==> src/rtl/instr_encoder_pkg.sv <==
// Shared RV32I encoding constants: instruction classes, major opcodes and the canonical NOP.
// The control-unit decoder imports this same package.
package instr_encoder_pkg;

  typedef enum logic [2:0] {
    CLS_OPIMM  = 3'd0,
    CLS_LOAD   = 3'd1,
    CLS_OP     = 3'd2,
    CLS_JAL    = 3'd3,
    CLS_STORE  = 3'd4,
    CLS_LUI    = 3'd5,
    CLS_BRANCH = 3'd6,
    CLS_RSVD   = 3'd7
  } iclass_e;

  localparam logic [6:0] OPC_OPIMM  = 7'b0010011;
  localparam logic [6:0] OPC_LOAD   = 7'b0000011;
  localparam logic [6:0] OPC_OP     = 7'b0110011;
  localparam logic [6:0] OPC_JAL    = 7'b1101111;
  localparam logic [6:0] OPC_STORE  = 7'b0100011;
  localparam logic [6:0] OPC_LUI    = 7'b0110111;
  localparam logic [6:0] OPC_BRANCH = 7'b1100011;

  localparam logic [31:0] NOP_WORD = 32'h0000_0013;

  function automatic logic [6:0] opcode_of(iclass_e c);
    case (c)
      CLS_OPIMM:  opcode_of = OPC_OPIMM;
      CLS_LOAD:   opcode_of = OPC_LOAD;
      CLS_OP:     opcode_of = OPC_OP;
      CLS_JAL:    opcode_of = OPC_JAL;
      CLS_STORE:  opcode_of = OPC_STORE;
      CLS_LUI:    opcode_of = OPC_LUI;
      CLS_BRANCH: opcode_of = OPC_BRANCH;
      default:    opcode_of = OPC_OPIMM;
    endcase
  endfunction

endpackage

==> src/rtl/enc_imm_pack.sv <==
// Scatters a byte-offset / upper immediate into its RV32I format bit positions.
// Bits not owned by the class's immediate are left zero so the top can OR fields in.
module enc_imm_pack
  import instr_encoder_pkg::*;
(
  input  iclass_e     iclass_i,
  input  logic [31:0] imm_i,
  output logic [31:0] imm_bits_o
);

  always_comb begin
    imm_bits_o = '0;
    case (iclass_i)
      CLS_OPIMM, CLS_LOAD: begin
        imm_bits_o[31:20] = imm_i[11:0];
      end
      CLS_STORE: begin
        imm_bits_o[31:25] = imm_i[11:5];
        imm_bits_o[11:7]  = imm_i[4:0];
      end
      CLS_BRANCH: begin
        imm_bits_o[31]    = imm_i[12];
        imm_bits_o[30:25] = imm_i[10:5];
        imm_bits_o[11:8]  = imm_i[4:1];
        imm_bits_o[7]     = imm_i[11];
      end
      CLS_LUI: begin
        imm_bits_o[31:12] = imm_i[31:12];
      end
      CLS_JAL: begin
        imm_bits_o[31]    = imm_i[20];
        imm_bits_o[30:21] = imm_i[10:1];
        imm_bits_o[20]    = imm_i[11];
        imm_bits_o[19:12] = imm_i[19:12];
      end
      default: imm_bits_o = '0;
    endcase
  end

endmodule

==> src/rtl/instr_encoder.sv <==
// RV32I instruction encoder with a single output register stage and a byte write pointer.
// Optional immediate range checking is compiled in with ENC_RANGE_CHECK_EN.
module instr_encoder
  import instr_encoder_pkg::*;
#(
  parameter int          ADDR_W    = 8,
  parameter int unsigned BASE_ADDR = 0
) (
  input  logic              clk,
  input  logic              rst,
  input  logic              clear,
  input  logic              in_valid,
  output logic              in_ready,
  input  logic [2:0]        iclass,
  input  logic [4:0]        rd,
  input  logic [4:0]        rs1,
  input  logic [4:0]        rs2,
  input  logic [2:0]        funct3,
  input  logic [6:0]        funct7,
  input  logic [31:0]       imm,
  output logic              out_valid,
  input  logic              out_ready,
  output logic [31:0]       out_word,
  output logic [ADDR_W-1:0] out_addr,
  output logic              err_illegal,
  output logic              err_range
);

  localparam logic [ADDR_W-1:0] ADDR_BASE = ADDR_W'(BASE_ADDR);
  localparam logic [ADDR_W-1:0] ADDR_STEP = ADDR_W'(4);

  iclass_e           cls;
  logic [31:0]       imm_bits;
  logic [31:0]       fields;
  logic [31:0]       enc_word;
  logic              accept;
  logic              xfer;

  logic              valid_q, valid_d;
  logic [31:0]       word_q, word_d;
  logic [ADDR_W-1:0] addr_q, addr_d;
  logic [ADDR_W-1:0] ptr_q, ptr_d;
  logic              ill_q, ill_d;

  assign cls = iclass_e'(iclass);

  enc_imm_pack u_imm_pack (
    .iclass_i   (cls),
    .imm_i      (imm),
    .imm_bits_o (imm_bits)
  );

  // Register fields per format; anything the format does not own stays zero.
  always_comb begin
    fields = '0;
    case (cls)
      CLS_OPIMM, CLS_LOAD:   fields = {12'd0, rs1, funct3, rd, 7'd0};
      CLS_OP:                fields = {funct7, rs2, rs1, funct3, rd, 7'd0};
      CLS_STORE, CLS_BRANCH: fields = {7'd0, rs2, rs1, funct3, 5'd0, 7'd0};
      CLS_LUI, CLS_JAL:      fields = {20'd0, rd, 7'd0};
      default:               fields = '0;
    endcase
    if (cls == CLS_RSVD) begin
      enc_word = NOP_WORD;
    end else begin
      enc_word = fields | imm_bits | {25'd0, opcode_of(cls)};
    end
  end

  assign in_ready = !clear && (!valid_q || out_ready);
  assign accept   = in_valid && in_ready;
  assign xfer     = valid_q && out_ready && !clear;

  // A word accepted alongside a transfer lands one slot past the word leaving.
  always_comb begin
    valid_d = valid_q;
    word_d  = word_q;
    addr_d  = addr_q;
    ptr_d   = ptr_q;
    ill_d   = ill_q;
    if (clear) begin
      valid_d = 1'b0;
      ptr_d   = ADDR_BASE;
    end else begin
      if (xfer) begin
        valid_d = 1'b0;
        ptr_d   = ptr_q + ADDR_STEP;
      end
      if (accept) begin
        valid_d = 1'b1;
        word_d  = enc_word;
        addr_d  = xfer ? (ptr_q + ADDR_STEP) : ptr_q;
        if (cls == CLS_RSVD) ill_d = 1'b1;
      end
    end
  end

  always_ff @(posedge clk) begin
    if (rst) begin
      valid_q <= 1'b0;
      word_q  <= '0;
      addr_q  <= ADDR_BASE;
      ptr_q   <= ADDR_BASE;
      ill_q   <= 1'b0;
    end else begin
      valid_q <= valid_d;
      word_q  <= word_d;
      addr_q  <= addr_d;
      ptr_q   <= ptr_d;
      ill_q   <= ill_d;
    end
  end

  assign out_valid   = valid_q;
  assign out_word    = word_q;
  assign out_addr    = addr_q;
  assign err_illegal = ill_q;

`ifdef ENC_RANGE_CHECK_EN
  logic rng_q, rng_d;

  function automatic logic imm_out_of_range(iclass_e c, logic [31:0] v);
    logic signed [31:0] s;
    s = $signed(v);
    case (c)
      CLS_OPIMM, CLS_LOAD, CLS_STORE:
        imm_out_of_range = (s < -32'sd2048) || (s > 32'sd2047);
      CLS_BRANCH:
        imm_out_of_range = (s < -32'sd4096) || (s > 32'sd4094) || v[0];
      CLS_JAL:
        imm_out_of_range = (s < -32'sd1048576) || (s > 32'sd1048574) || v[0];
      CLS_LUI:
        imm_out_of_range = (v[11:0] != 12'd0);
      default:
        imm_out_of_range = 1'b0;
    endcase
  endfunction

  always_comb begin
    rng_d = rng_q;
    if (accept && imm_out_of_range(cls, imm)) rng_d = 1'b1;
  end

  always_ff @(posedge clk) begin
    if (rst) rng_q <= 1'b0;
    else     rng_q <= rng_d;
  end

  assign err_range = rng_q;
`else
  assign err_range = 1'b0;
`endif

endmodule
==> config.mk <==
export PLATFORM = ihp-sg13g2
export DESIGN_NAME = instr_encoder
export DESIGN_NICKNAME = d
export VERILOG_FILES = /design/src/rtl/instr_encoder_pkg.sv /design/src/rtl/enc_imm_pack.sv /design/src/rtl/instr_encoder.sv
export SDC_FILE = /design/constraint.sdc
export NUM_CORES = 1
export LEC_CHECK = 0
export ABC_AREA = 1
export BUFFER_PORTS_ARGS = -buffer_cell sg13g2_buf_2
export CAP_MARGIN = 10
export CORE_AREA = 24 24 121 124
export CTS_CLUSTER_DIAMETER = 80
export DETAILED_ROUTE_END_ITERATION = 7
export DIE_AREA = 0 0 145 148
export HOLD_SLACK_MARGIN = 0.06
export MAX_ROUTING_LAYER = Metal4
export PLACE_DENSITY = 0.82
export SYNTH_ARGS = -nofsm -noshare
export SYNTH_HDL_FRONTEND = slang
export SYNTH_SLANG_ARGS = --single-unit
==> constraint.sdc <==
create_clock -name clk -period 1.2 [get_ports clk]
set_clock_uncertainty 0.2 [all_clocks]
set_input_delay 0.12 -clock clk [delete_from_list [all_inputs] [get_ports clk]]
set_output_delay 0.12 -clock clk [all_outputs]
set_load 0.01 [all_outputs]
==> ihp-sg13g2_excerpts/config.mk <==
# Some lines of ihp-sg13g2/config.mk
# A value set with ?= is a default, which the design's own settings replace.
export DONT_USE_CELLS += \
sg13g2_lgcp_1 \
sg13g2_sighold \
sg13g2_slgcp_1 \
sg13g2_dfrbp_2
export IO_PLACER_V ?= Metal2
export IO_PLACER_H ?= Metal3
export CORE_MARGIN ?= 17.5
export PLACE_DENSITY ?= 0.65
export MIN_ROUTING_LAYER    ?= Metal2
export MAX_ROUTING_LAYER    ?= Metal5
==> ihp-sg13g2_excerpts/tech.lef <==
# Some lines of ihp-sg13g2/lef/sg13g2_tech.lef
LAYER Metal2
  TYPE ROUTING ;
  DIRECTION VERTICAL ;
  PITCH 0.48 ;
  WIDTH 0.20 ;
END Metal2
LAYER Metal3
  TYPE ROUTING ;
  DIRECTION HORIZONTAL ;
  PITCH 0.42 ;
  WIDTH 0.20 ;
END Metal3
LAYER Metal4
  TYPE ROUTING ;
  DIRECTION VERTICAL ;
  PITCH 0.48 ;
  WIDTH 0.20 ;
END Metal4
LAYER Metal5
  TYPE ROUTING ;
  DIRECTION HORIZONTAL ;
  PITCH 0.42 ;
  WIDTH 0.20 ;
END Metal5
# Some lines of ihp-sg13g2/lef/sg13g2_stdcell.lef
SITE CoreSite
  CLASS CORE ;
  SIZE 0.48 BY 3.78 ;
END CoreSite
==> ihp-sg13g2_excerpts/setRC.tcl <==
# Some lines of ihp-sg13g2/setRC.tcl
# kohm/um and pF/um, for estimates until the routed wires are extracted.
set_layer_rc -layer Metal2 -resistance 2.53519E-03 -capacitance 1.69121E-04
set_layer_rc -layer Metal3 -resistance 1.54329E-03 -capacitance 1.82832E-04
set_layer_rc -layer Metal4 -resistance 6.31424E-04 -capacitance 1.66454E-04
set_layer_rc -layer Metal5 -resistance 6.84051E-04 -capacitance 8.57431E-05
set_wire_rc -signal -resistance 2.07259E-03 -capacitance 1.73072E-04
set_wire_rc -clock -resistance 2.48603E-03 -capacitance 1.44812E-04
==> ihp-sg13g2_excerpts/cells.lib <==
/* An excerpt, not the whole library; the values are those that the flow read. Cells: for some kinds
   of gate, the type with the most total area after synthesis of run 1. Some cells of the worst
   setup path after layout of run 1 are included. Delay tables are given for some arcs of that path.
   Everything else is left out. */
/* ihp-sg13g2/lib/sg13g2_stdcell_typ_1p20V_25C.lib */
library (sg13g2_stdcell_typ_1p20V_25C) {
  delay_model : table_lookup;
  capacitive_load_unit (1,pf);
  leakage_power_unit : "1pW";
  time_unit : "1ns";
  voltage_unit : "1V";
  input_threshold_pct_fall : 50;
  input_threshold_pct_rise : 50;
  nom_temperature : 25;
  nom_voltage : 1.2;
  output_threshold_pct_fall : 50;
  output_threshold_pct_rise : 50;
  slew_lower_threshold_pct_fall : 20;
  slew_lower_threshold_pct_rise : 20;
  slew_upper_threshold_pct_fall : 80;
  slew_upper_threshold_pct_rise : 80;
  operating_conditions (sg13g2_stdcell_typ_1p20V_25C) {
    process : 1;
    temperature : 25;
    voltage : 1.2;
  }
  lu_table_template (TIMING_DELAY_7x7ds1) {
    variable_1 : input_net_transition;
    variable_2 : total_output_net_capacitance;
  }
  cell (sg13g2_a21oi_1) {
    area : 9.072;
    cell_leakage_power : 114.477;
    pin (Y) {
      direction : "output";
      function : "!((A1*A2)+B1)";
    }
    pin (A1) {
      direction : "input";
      capacitance : 0.00301392;
    }
    pin (A2) {
      direction : "input";
      capacitance : 0.00304949;
    }
    pin (B1) {
      direction : "input";
      capacitance : 0.00287829;
    }
  }
  cell (sg13g2_dfrbpq_1) {
    area : 48.9888;
    cell_leakage_power : 510.516;
    pin (Q) {
      direction : "output";
      function : "IQ";
    }
    pin (CLK) {
      direction : "input";
      capacitance : 0.00276968;
    }
    pin (D) {
      direction : "input";
      capacitance : 0.00141962;
    }
    pin (RESET_B) {
      direction : "input";
      capacitance : 0.00508666;
    }
    ff (IQ,IQN) {
      clear : "RESET_B'";
      clocked_on : "CLK";
      next_state : "D";
    }
  }
  cell (sg13g2_dfrbpq_2) {
    area : 50.8032;
    pin (Q) {
      direction : "output";
      function : "IQ";
      timing () {
        related_pin : "CLK";
        timing_sense : non_unate;
        timing_type : rising_edge;
        cell_rise (TIMING_DELAY_7x7ds1) {
          index_1 ("0.0186, 0.0966, 0.174, 0.3294, 0.6408, 1.263, 2.5074");
          index_2 ("0.001, 0.0468, 0.078, 0.1296, 0.216, 0.36, 0.6");
          values ( \
            "0.167479, 0.239245, 0.282804, 0.354412, 0.474129, 0.673521, 1.006", \
            "0.205028, 0.276785, 0.320311, 0.392013, 0.511729, 0.711206, 1.04357", \
            "0.230715, 0.302456, 0.345941, 0.417511, 0.537241, 0.736556, 1.0695", \
            "0.269105, 0.340814, 0.384362, 0.455974, 0.575667, 0.774967, 1.10725", \
            "0.3243, 0.396061, 0.439583, 0.511148, 0.630938, 0.830225, 1.16242", \
            "0.400433, 0.47233, 0.515871, 0.587529, 0.707205, 0.906748, 1.23883", \
            "0.502744, 0.575123, 0.618683, 0.690349, 0.810033, 1.00941, 1.34157" \
          );
        }
      }
    }
    pin (CLK) {
      direction : "input";
      capacitance : 0.00277906;
    }
    pin (D) {
      direction : "input";
      capacitance : 0.00142328;
    }
    pin (RESET_B) {
      direction : "input";
      capacitance : 0.00513072;
    }
    ff (IQ,IQN) {
      clear : "RESET_B'";
      clocked_on : "CLK";
      next_state : "D";
    }
  }
  cell (sg13g2_nand3_1) {
    area : 9.072;
    pin (Y) {
      direction : "output";
      function : "!(A*B*C)";
      timing () {
        related_pin : "A";
        timing_sense : negative_unate;
        timing_type : combinational;
        cell_fall (TIMING_DELAY_7x7ds1) {
          index_1 ("0.0186, 0.0966, 0.174, 0.3294, 0.6408, 1.263, 2.5074");
          index_2 ("0.001, 0.0234, 0.039, 0.0648, 0.108, 0.18, 0.3");
          values ( \
            "0.0439296, 0.180243, 0.273306, 0.426913, 0.684112, 1.11264, 1.82685", \
            "0.0694206, 0.217081, 0.310674, 0.464647, 0.722055, 1.15111, 1.86538", \
            "0.0856332, 0.252329, 0.347774, 0.502035, 0.759518, 1.18809, 1.90242", \
            "0.108146, 0.311207, 0.416124, 0.575859, 0.834069, 1.2623, 1.97746", \
            "0.140848, 0.401689, 0.527262, 0.708536, 0.98259, 1.41476, 2.12781", \
            "0.187646, 0.531913, 0.692326, 0.915855, 1.23504, 1.70455, 2.43509", \
            "0.254861, 0.712685, 0.926169, 1.21319, 1.61689, 2.17871, 2.99382" \
          );
        }
      }
    }
    pin (A) {
      direction : "input";
      capacitance : 0.00287977;
    }
    pin (B) {
      direction : "input";
      capacitance : 0.00300949;
    }
    pin (C) {
      direction : "input";
      capacitance : 0.00297917;
    }
  }
  cell (sg13g2_o21ai_1) {
    area : 9.072;
    cell_leakage_power : 126.64;
    pin (Y) {
      direction : "output";
      function : "!((A1+A2)*B1)";
    }
    pin (A1) {
      direction : "input";
      capacitance : 0.00337155;
    }
    pin (A2) {
      direction : "input";
      capacitance : 0.0033406;
    }
    pin (B1) {
      direction : "input";
      capacitance : 0.00320963;
    }
  }
}
# [The excerpt's cells in the synthesized netlist of run 1]
[synth_cell_usage] cell="dfrbpq_1" n=45 area_um2=2204.5
[synth_cell_usage] cell="a21oi_1" n=45 area_um2=408.2
[synth_cell_usage] cell="o21ai_1" n=33 area_um2=299.4
[synth_cell_usage] cell="nand3_1" n=6 area_um2=54.4
[synth_cell_usage] cell="other types (22)" n=116 area_um2=1044.5
[synth_cell_usage] cell="all cells" n=245 area_um2=4011.0

# [Cell delays on the worst setup path of the routed design of run 1]
# Loads are pin plus wire capacitance. Wire resistance can move a delay away from a plain table lookup.
[layout_path_start] kind="register to register" launch_clock_arrival_ns=0.2288
[layout_arcs] cell="dfrbpq_2" arc="CLK -> Q" edges="rise -> rise" wire_delay_in_ns=0.0000 in_slew_ns=0.0478 fanout=3 output_load_pF=0.0180 arc_delay_ns=0.2080 t_out_ns=0.4368
[layout_arcs] cell="nand2_2" arc="A -> Y" edges="rise -> fall" wire_delay_in_ns=0.0002 in_slew_ns=0.0491 fanout=1 output_load_pF=0.0072 arc_delay_ns=0.0507 t_out_ns=0.4878
[layout_arcs] cell="nor2b_2" arc="A -> Y" edges="fall -> rise" wire_delay_in_ns=0.0001 in_slew_ns=0.0381 fanout=2 output_load_pF=0.0097 arc_delay_ns=0.0625 t_out_ns=0.5504
[layout_arcs] cell="nand3_1" arc="A -> Y" edges="rise -> fall" wire_delay_in_ns=0.0001 in_slew_ns=0.0588 fanout=3 output_load_pF=0.0167 arc_delay_ns=0.1564 t_out_ns=0.7069
[layout_arcs] cell="nor3_2" arc="C -> Y" edges="fall -> rise" wire_delay_in_ns=0.0002 in_slew_ns=0.1586 fanout=2 output_load_pF=0.0101 arc_delay_ns=0.1259 t_out_ns=0.8330
[layout_arcs] cell="nand3_1" arc="A -> Y" edges="rise -> fall" wire_delay_in_ns=0.0001 in_slew_ns=0.1146 fanout=2 output_load_pF=0.0089 arc_delay_ns=0.1270 t_out_ns=0.9601
[layout_arcs] cell="buf_1" arc="A -> X" edges="fall -> fall" wire_delay_in_ns=0.0001 in_slew_ns=0.1062 fanout=1 output_load_pF=0.0044 arc_delay_ns=0.0965 t_out_ns=1.0567
[layout_arcs] cell="a21oi_1" arc="A2 -> Y" edges="fall -> rise" wire_delay_in_ns=0.0000 in_slew_ns=0.0262 fanout=1 output_load_pF=0.0024 arc_delay_ns=0.0660 t_out_ns=1.1228
[layout_path_end] t_arrival_ns=1.1228 t_required_ns=1.1017 path_slack_ns=-0.0210

==> flow_summary.yaml, run 1 <==
outcome:
  status: "finished, violations left"
  failed_checks: "negative setup slack"
clock_tree:
  clk_latency_ns: 0.23
  cts_buffers: 9
  path_clk_slew_ns: 0.05
  cts_sinks: 45
  tritoncts: "built"
  htreeDepth: 3
  cts_buffer_depth: 2
  cts-root-buf: "buf_4"
timing:
  fin_crit_sh_pct: 102
  setup_ws_ns: -0.0210
  report.final.setup_viol: 2
  min_period_ns: 1.22
  rsz0062_at_grt: "true"
  slew_violations: 0
  tightest_slew_ns: 0.280
  fmax_ghz: 0.819
  max_slew_margin_pct: 88.8
  hold_ws_ns: 0.0658
  fin_setup_tns_ns: -0.0236
  drv_fanout: 0
  final_hold_viol_count: 0
yosys:
  syn-cell-area_sq_um: 4010
  synth.distinct_cells: 26
  syn_inst: 245
  syn_area_per_cell_sq_um: 16.4
  ys_seq_area_share_pct: 55.0
  ys_seq_elements: 45
  yosysWarningCount: 1
route:
  ant_nets: 0
  vias_per_cell: 5.78
  drt_iter0_drc: 298
  avgRoutedWirePerCell_um: 29.5
  dr_total_vias: 2856
  first_pass_iters: 5
  drc: 0
  routed_wl_um: 14600
final_layout:
  layout.nets: 558
  diodes: 0
  mostFrequentLayoutCells: "108 x buf_2, 64 x dlygate4sd3_1, 45 x tiehi, 44 x dfrbpq_1, 43 x a21oi_1"
  layout-drive-gt1-share_pct: 29.4
  final_util_pct: 74.7
  area_growth_pct: 70.6
  final_common_cell: "buf_2"
floorplanning:
  core_sq_um: 9160
  die_h_um: 148
  die_x_um: 145
  start_util_pct: 43.8
  nWellTaps: 0
  die_area_sq_um: 21500
  placementRows: 25
  io_pins: 109
worst_setup_path:
  critical_path_class: "flop to flop"
  crit_required_ns: 1.10
  max_stage_delay_ns: 0.21
  rr_endpoint: "ptr_q[7]"
  slowest_stage: "dfrbpq_2"
  reg2reg_depth: 7
  cp_common_cell: "nand3_1"
  arrival_ns: 1.12
  cp-start-kind: "flop"
  path_cells: "nand2_2 -> nor2b_2 -> nand3_1 -> nor3_2 -> nand3_1 -> buf_1 -> a21oi_1"
  reg2reg_slack_ns: -0.02
  cp-end-kind: "flop"
  reg2reg_from: "out_valid"
  crit_path_max_fanout: 3
global_route:
  grt_pass1_wl_um: 20500
  metal4_usage_pct: 0.173
  antenna_found_initial: 0
  grt_util_metal2_pct: 23.7
  top_usage_layer: "Metal2"
  overflow: 0
  grt_pass1_vias: 2770
  metal3_usage_pct: 12.4
  grt.total_usage_pct: 12.1
  grt_max_degree: 9
placement:
  io_buffers: 105
  hpwl_um: 9430
  gp_congestion: 0.702
power:
  p_int_w: 0.00269
  power.share.sequential_pct: 64.5
  p_switching_w: 0.000632
  power_density_nw_per_um2: 485
  ir_drop_uv: 5720
  finalPower_w: 0.00332
  clkPwrFrac_pct: 19.3
  swShare_pct: 19.0
  power_leakage_nw: 211
  combPwrFrac_pct: 16.3
hold_path:
  hold_class: "input port to flop"
  hold_depth: 6
  worstHoldStart: "out_ready"
  min_to: "ptr_q[2]"
flow_run:
  max_cap_viol_count: 0
metal layers:
layer	up-vias	wire (um)	share of wire, %
Metal1	1349	-	-
Metal2	1335	7730	53
Metal3	172	5670	39
Metal4	0	1200	8.2
Metal5	-	0	0
worst max-delay path by stage:
stage	startpoint	end	slack (ns)	cells after the start
floorplan	out_valid	out_addr[7]	0.009	8
global placement	clear	out_addr[7]	0.01	9
detailed placement	iclass[2]	out_word[29]	-0.04	7
CTS	out_valid	out_addr[7]	-0.01	8
global route	out_valid	ptr_q[7]	-0.09	7
finish	out_valid	ptr_q[7]	-0.02	7
worst max-delay path, delay by kind of cell (launching register included):
| kind | cells | cell delay, ns |
|---|---|---|
| and+or+nand+nor | 5 | 0.53 |
| DFF | 1 | 0.21 |
| buffers and inverters | 1 | 0.10 |
| AOI/OAI and AO/OA | 1 | 0.07 |
area by class of cell:
type	count	area [sq um]
Clock inverter	3	16.3
Multi-Input combinational cell	163	1560
Timing Repair Buffer	208	2470
Clock buffer	9	131
Sequential cell	45	2210
Inverter	18	116
Fill cell	370	2320
Tie cell	48	348
flip-flops by register name (all words and copies together), names as in the netlist:
name and count:
out_valid 1, out_word 31, err_illegal 1, out_addr 6, ptr_q 6
through the flow:
step	instances	cell area (sq um)	setup slack, ns
final	494	6850	-0.0210
after global routing	494	6850	-0.0927
after CTS	491	6720	-0.0107
after detailed placement	414	5510	-0.0377
after global placement	414	5510	0.0147
after floorplan	291	4350	0.00875
cell usage after synthesis:
cell	number	area share [%]
a21oi_1	45	10
a221oi_1	8	2.9
a22oi_1	17	4.6
and3_1	1	0.32
buf_1	12	2.2
buf_2	4	0.90
buf_8	1	0.59
dfrbpq_1	45	55
inv_1	14	1.9
inv_2	3	0.54
inv_4	1	0.27
nand2_1	22	4.0
nand2_2	1	0.27
nand2b_1	1	0.23
nand3_1	6	1.4
nor2_1	14	2.5
nor2_2	1	0.27
nor2b_1	2	0.45
nor2b_2	1	0.32
nor3_1	4	0.90
nor3_2	2	0.81
nor4_1	1	0.27
o21ai_1	33	7.5
tiehi	1	0.18
tielo	1	0.18
xnor2_1	4	1.4
logic make-up (layout without fill, tap and decap cells):
family                 count (synthesis)  count (layout)  share of synthesized area (%)
AO/OA/AOI/OAI                        103             103                           25.1
XOR/XNOR                               4               4                           1.45
buffers and inverters                 35             238                           6.38
flip-flops                            45              45                           55.0
other                                  2              48                          0.362
AND/OR/NAND/NOR                       56              56                           11.7
repair_timing:
item,in CTS,in global routing
resized for setup,3,16
endpoints found under the setup margin,4,33
hold buffers,64,0
hold endpoints to repair,34,0
pin swaps,3,7
setup buffers,1,3
power by group through the flow:
stage          clock network, W  logic [W]  registers (W)
2_1_floorplan                 0   0.000144        0.00217
3_3_place_gp                  0   0.000355        0.00216
3_5_place_dp                  0   0.000363        0.00216
4_1_cts                0.000642   0.000493        0.00214
5_1_grt                0.000700   0.000579        0.00214
6_report               0.000640   0.000540        0.00214
No activity file was read; power rests on OpenSTA's default activity.
==> inputs of run 2 (changes only) <==
Settings changed: CORE_AREA 24 24 121 124 to 24 24 116 119, DIE_AREA 0 0 145 148 to 0 0 140 143, PLACE_DENSITY 0.82 to 0.86.
Clock period 1.2 ns to 1.45 ns, I/O delays scaled along.
==> run 2 against run 1 <==
  * The run now ends clean
  * Non-clock buffer count is 7 lower
  * Combinational power is 16% lower
  * Wire length is 15% higher
  * Cell count is 1.4% lower
  * Global-route usage is 3.3 points higher
  * Critical endpoint is now out_word[6]
  * Clock-buffer cell count stayed put
  * First-iteration DRC count is 62% higher
  * Flip-flop and latch count stayed put
  * Total power is 17% lower
  * Die area is 6.7% lower
==> flow_summary.yaml, run 2 (same netlist as run 1, synthesis figures left out) <==
worst_setup_path:
  cp-end-kind: "flop"
  critical_path_class: "input port to flop"
  cp-start-kind: "input port"
  max_stage_delay_ns: 0.39
  path_cells: "buf_2 -> dlygate4sd3_1 -> nor2_1 -> dlygate4sd3_1 -> nor3_2 -> a22oi_1 -> nor2_1"
  crit_path_max_fanout: 6
  arrival_ns: 1.33
  crit_required_ns: 1.36
  reg2reg_slack_ns: 0.03
  slowest_stage: "dlygate4sd3_1"
global_route:
  grt_pass1_vias: 3042
  grt_pass1_wl_um: 23400
  overflow: 0
  grt.total_usage_pct: 15.4
  antenna_found_initial: 0
  grt_max_degree: 9
timing:
  fin_crit_sh_pct: 98.0
  tightest_slew_ns: 0.331
  max_slew_margin_pct: 86.8
  min_period_ns: 1.42
  slew_violations: 0
  final_hold_viol_count: 0
  report.final.setup_viol: 0
  drv_fanout: 0
  fmax_ghz: 0.704
power:
  ir_drop_uv: 3310
  finalPower_w: 0.00276
  power_leakage_nw: 166
  power_density_nw_per_um2: 412
placement:
  io_buffers: 105
  hpwl_um: 9360
  gp_congestion: 0.631
outcome:
  status: "complete, no violations"
final_layout:
  mostFrequentLayoutCells: "111 x buf_2, 70 x dlygate4sd3_1, 45 x dfrbpq_1, 45 x tiehi, 44 x a21oi_1"
  final_util_pct: 80.5
  final_common_cell: "buf_2"
  diodes: 0
  largest_reg_flops: 31
  area_growth_pct: 66.9
  layout-drive-gt1-share_pct: 27.9
  layout.nets: 551
hold_path:
  hold_class: "input port to flop"
flow_run:
  max_cap_viol_count: 0
floorplanning:
  die_area_sq_um: 20000
  die_x_um: 140
  placementRows: 24
  start_util_pct: 48.2
  io_pins: 109
  nWellTaps: 0
  die_h_um: 143
  core_sq_um: 8320
clock_tree:
  htreeDepth: 3
  cts-root-buf: "buf_4"
  cts_buffers: 9
  cts_sinks: 45
  clk_latency_ns: 0.23
  path_clk_slew_ns: 0.05
  tritoncts: "built"
  cts_buffer_depth: 2
route:
  avgRoutedWirePerCell_um: 34.6
  drt_iter0_drc: 482
  first_pass_iters: 4
  vias_per_cell: 6.28
  drc: 0
  ant_nets: 0
  routed_wl_um: 16800
  dr_total_vias: 3060
## run 2: cell types whose count changed in the layout (fill, tap and decap cells not counted), sizes merged
cell	delta
buf	-13
dlygate4sd3	+6
## run 2: what timing repair did
| item | in CTS | in global routing |
|---|---|---|
| setup buffers | 0 | 4 |
| hold endpoints to repair | 40 | 1 |
| setup endpoints to repair | 0 | 23 |
| hold buffers | 70 | 1 |
| gates resized for setup | 0 | 7 |
## run 2: metrics by stage
stage	instances	setup slack [ns]	hold WS [ns]	setup TNS, ns	instance area, sq um
after global routing	487	-0.0554	0.0651	-0.246	6700
after CTS	483	0.0639	0.0793	0	6620
after detailed placement	401	0.0309	0.0969	0	5330
final	487	0.0292	0.0854	0	6700
after global placement	401	0.137	0.0802	0	5330
after floorplan	291	0.259	0.0568	0	4350
## run 2: final cells by class
class	count	area [sq um]
clock inverter	3	16.3
fill	295	1620
sequential	45	2200
inverter	18	109
tie	48	348
timing repair buffer	201	2320
clock buffer	9	131
multi-input combinational	163	1570
## run 2: where the power goes
group / switching (W) / internal (W)
Sequential: 0.0000247 / 0.00175
Clock: 0.000301 / 0.000235
Combinational: 0.000221 / 0.000231
## run 2: per-layer routing
metal	GRT usage (%)	wire length, um
Metal2	29.3	7930
Metal3	12.6	5440
Metal4	5.48	3460
Metal5	-	0
## run 2: final timing paths
check / from / to / cells after the start
worst max-delay path: iclass[0] / out_word[6] / 7
worst min-delay path: out_ready / ptr_q[3] / 6
worst max register to register: out_valid / out_word[16] / 7
worst min register to register: err_illegal / err_illegal / 2
## run 2: critical path: cells and delay by family
family          cells  cell delay (ns)
compound gates      1             0.09
buf+inv             3             0.87
simple gates        3             0.22
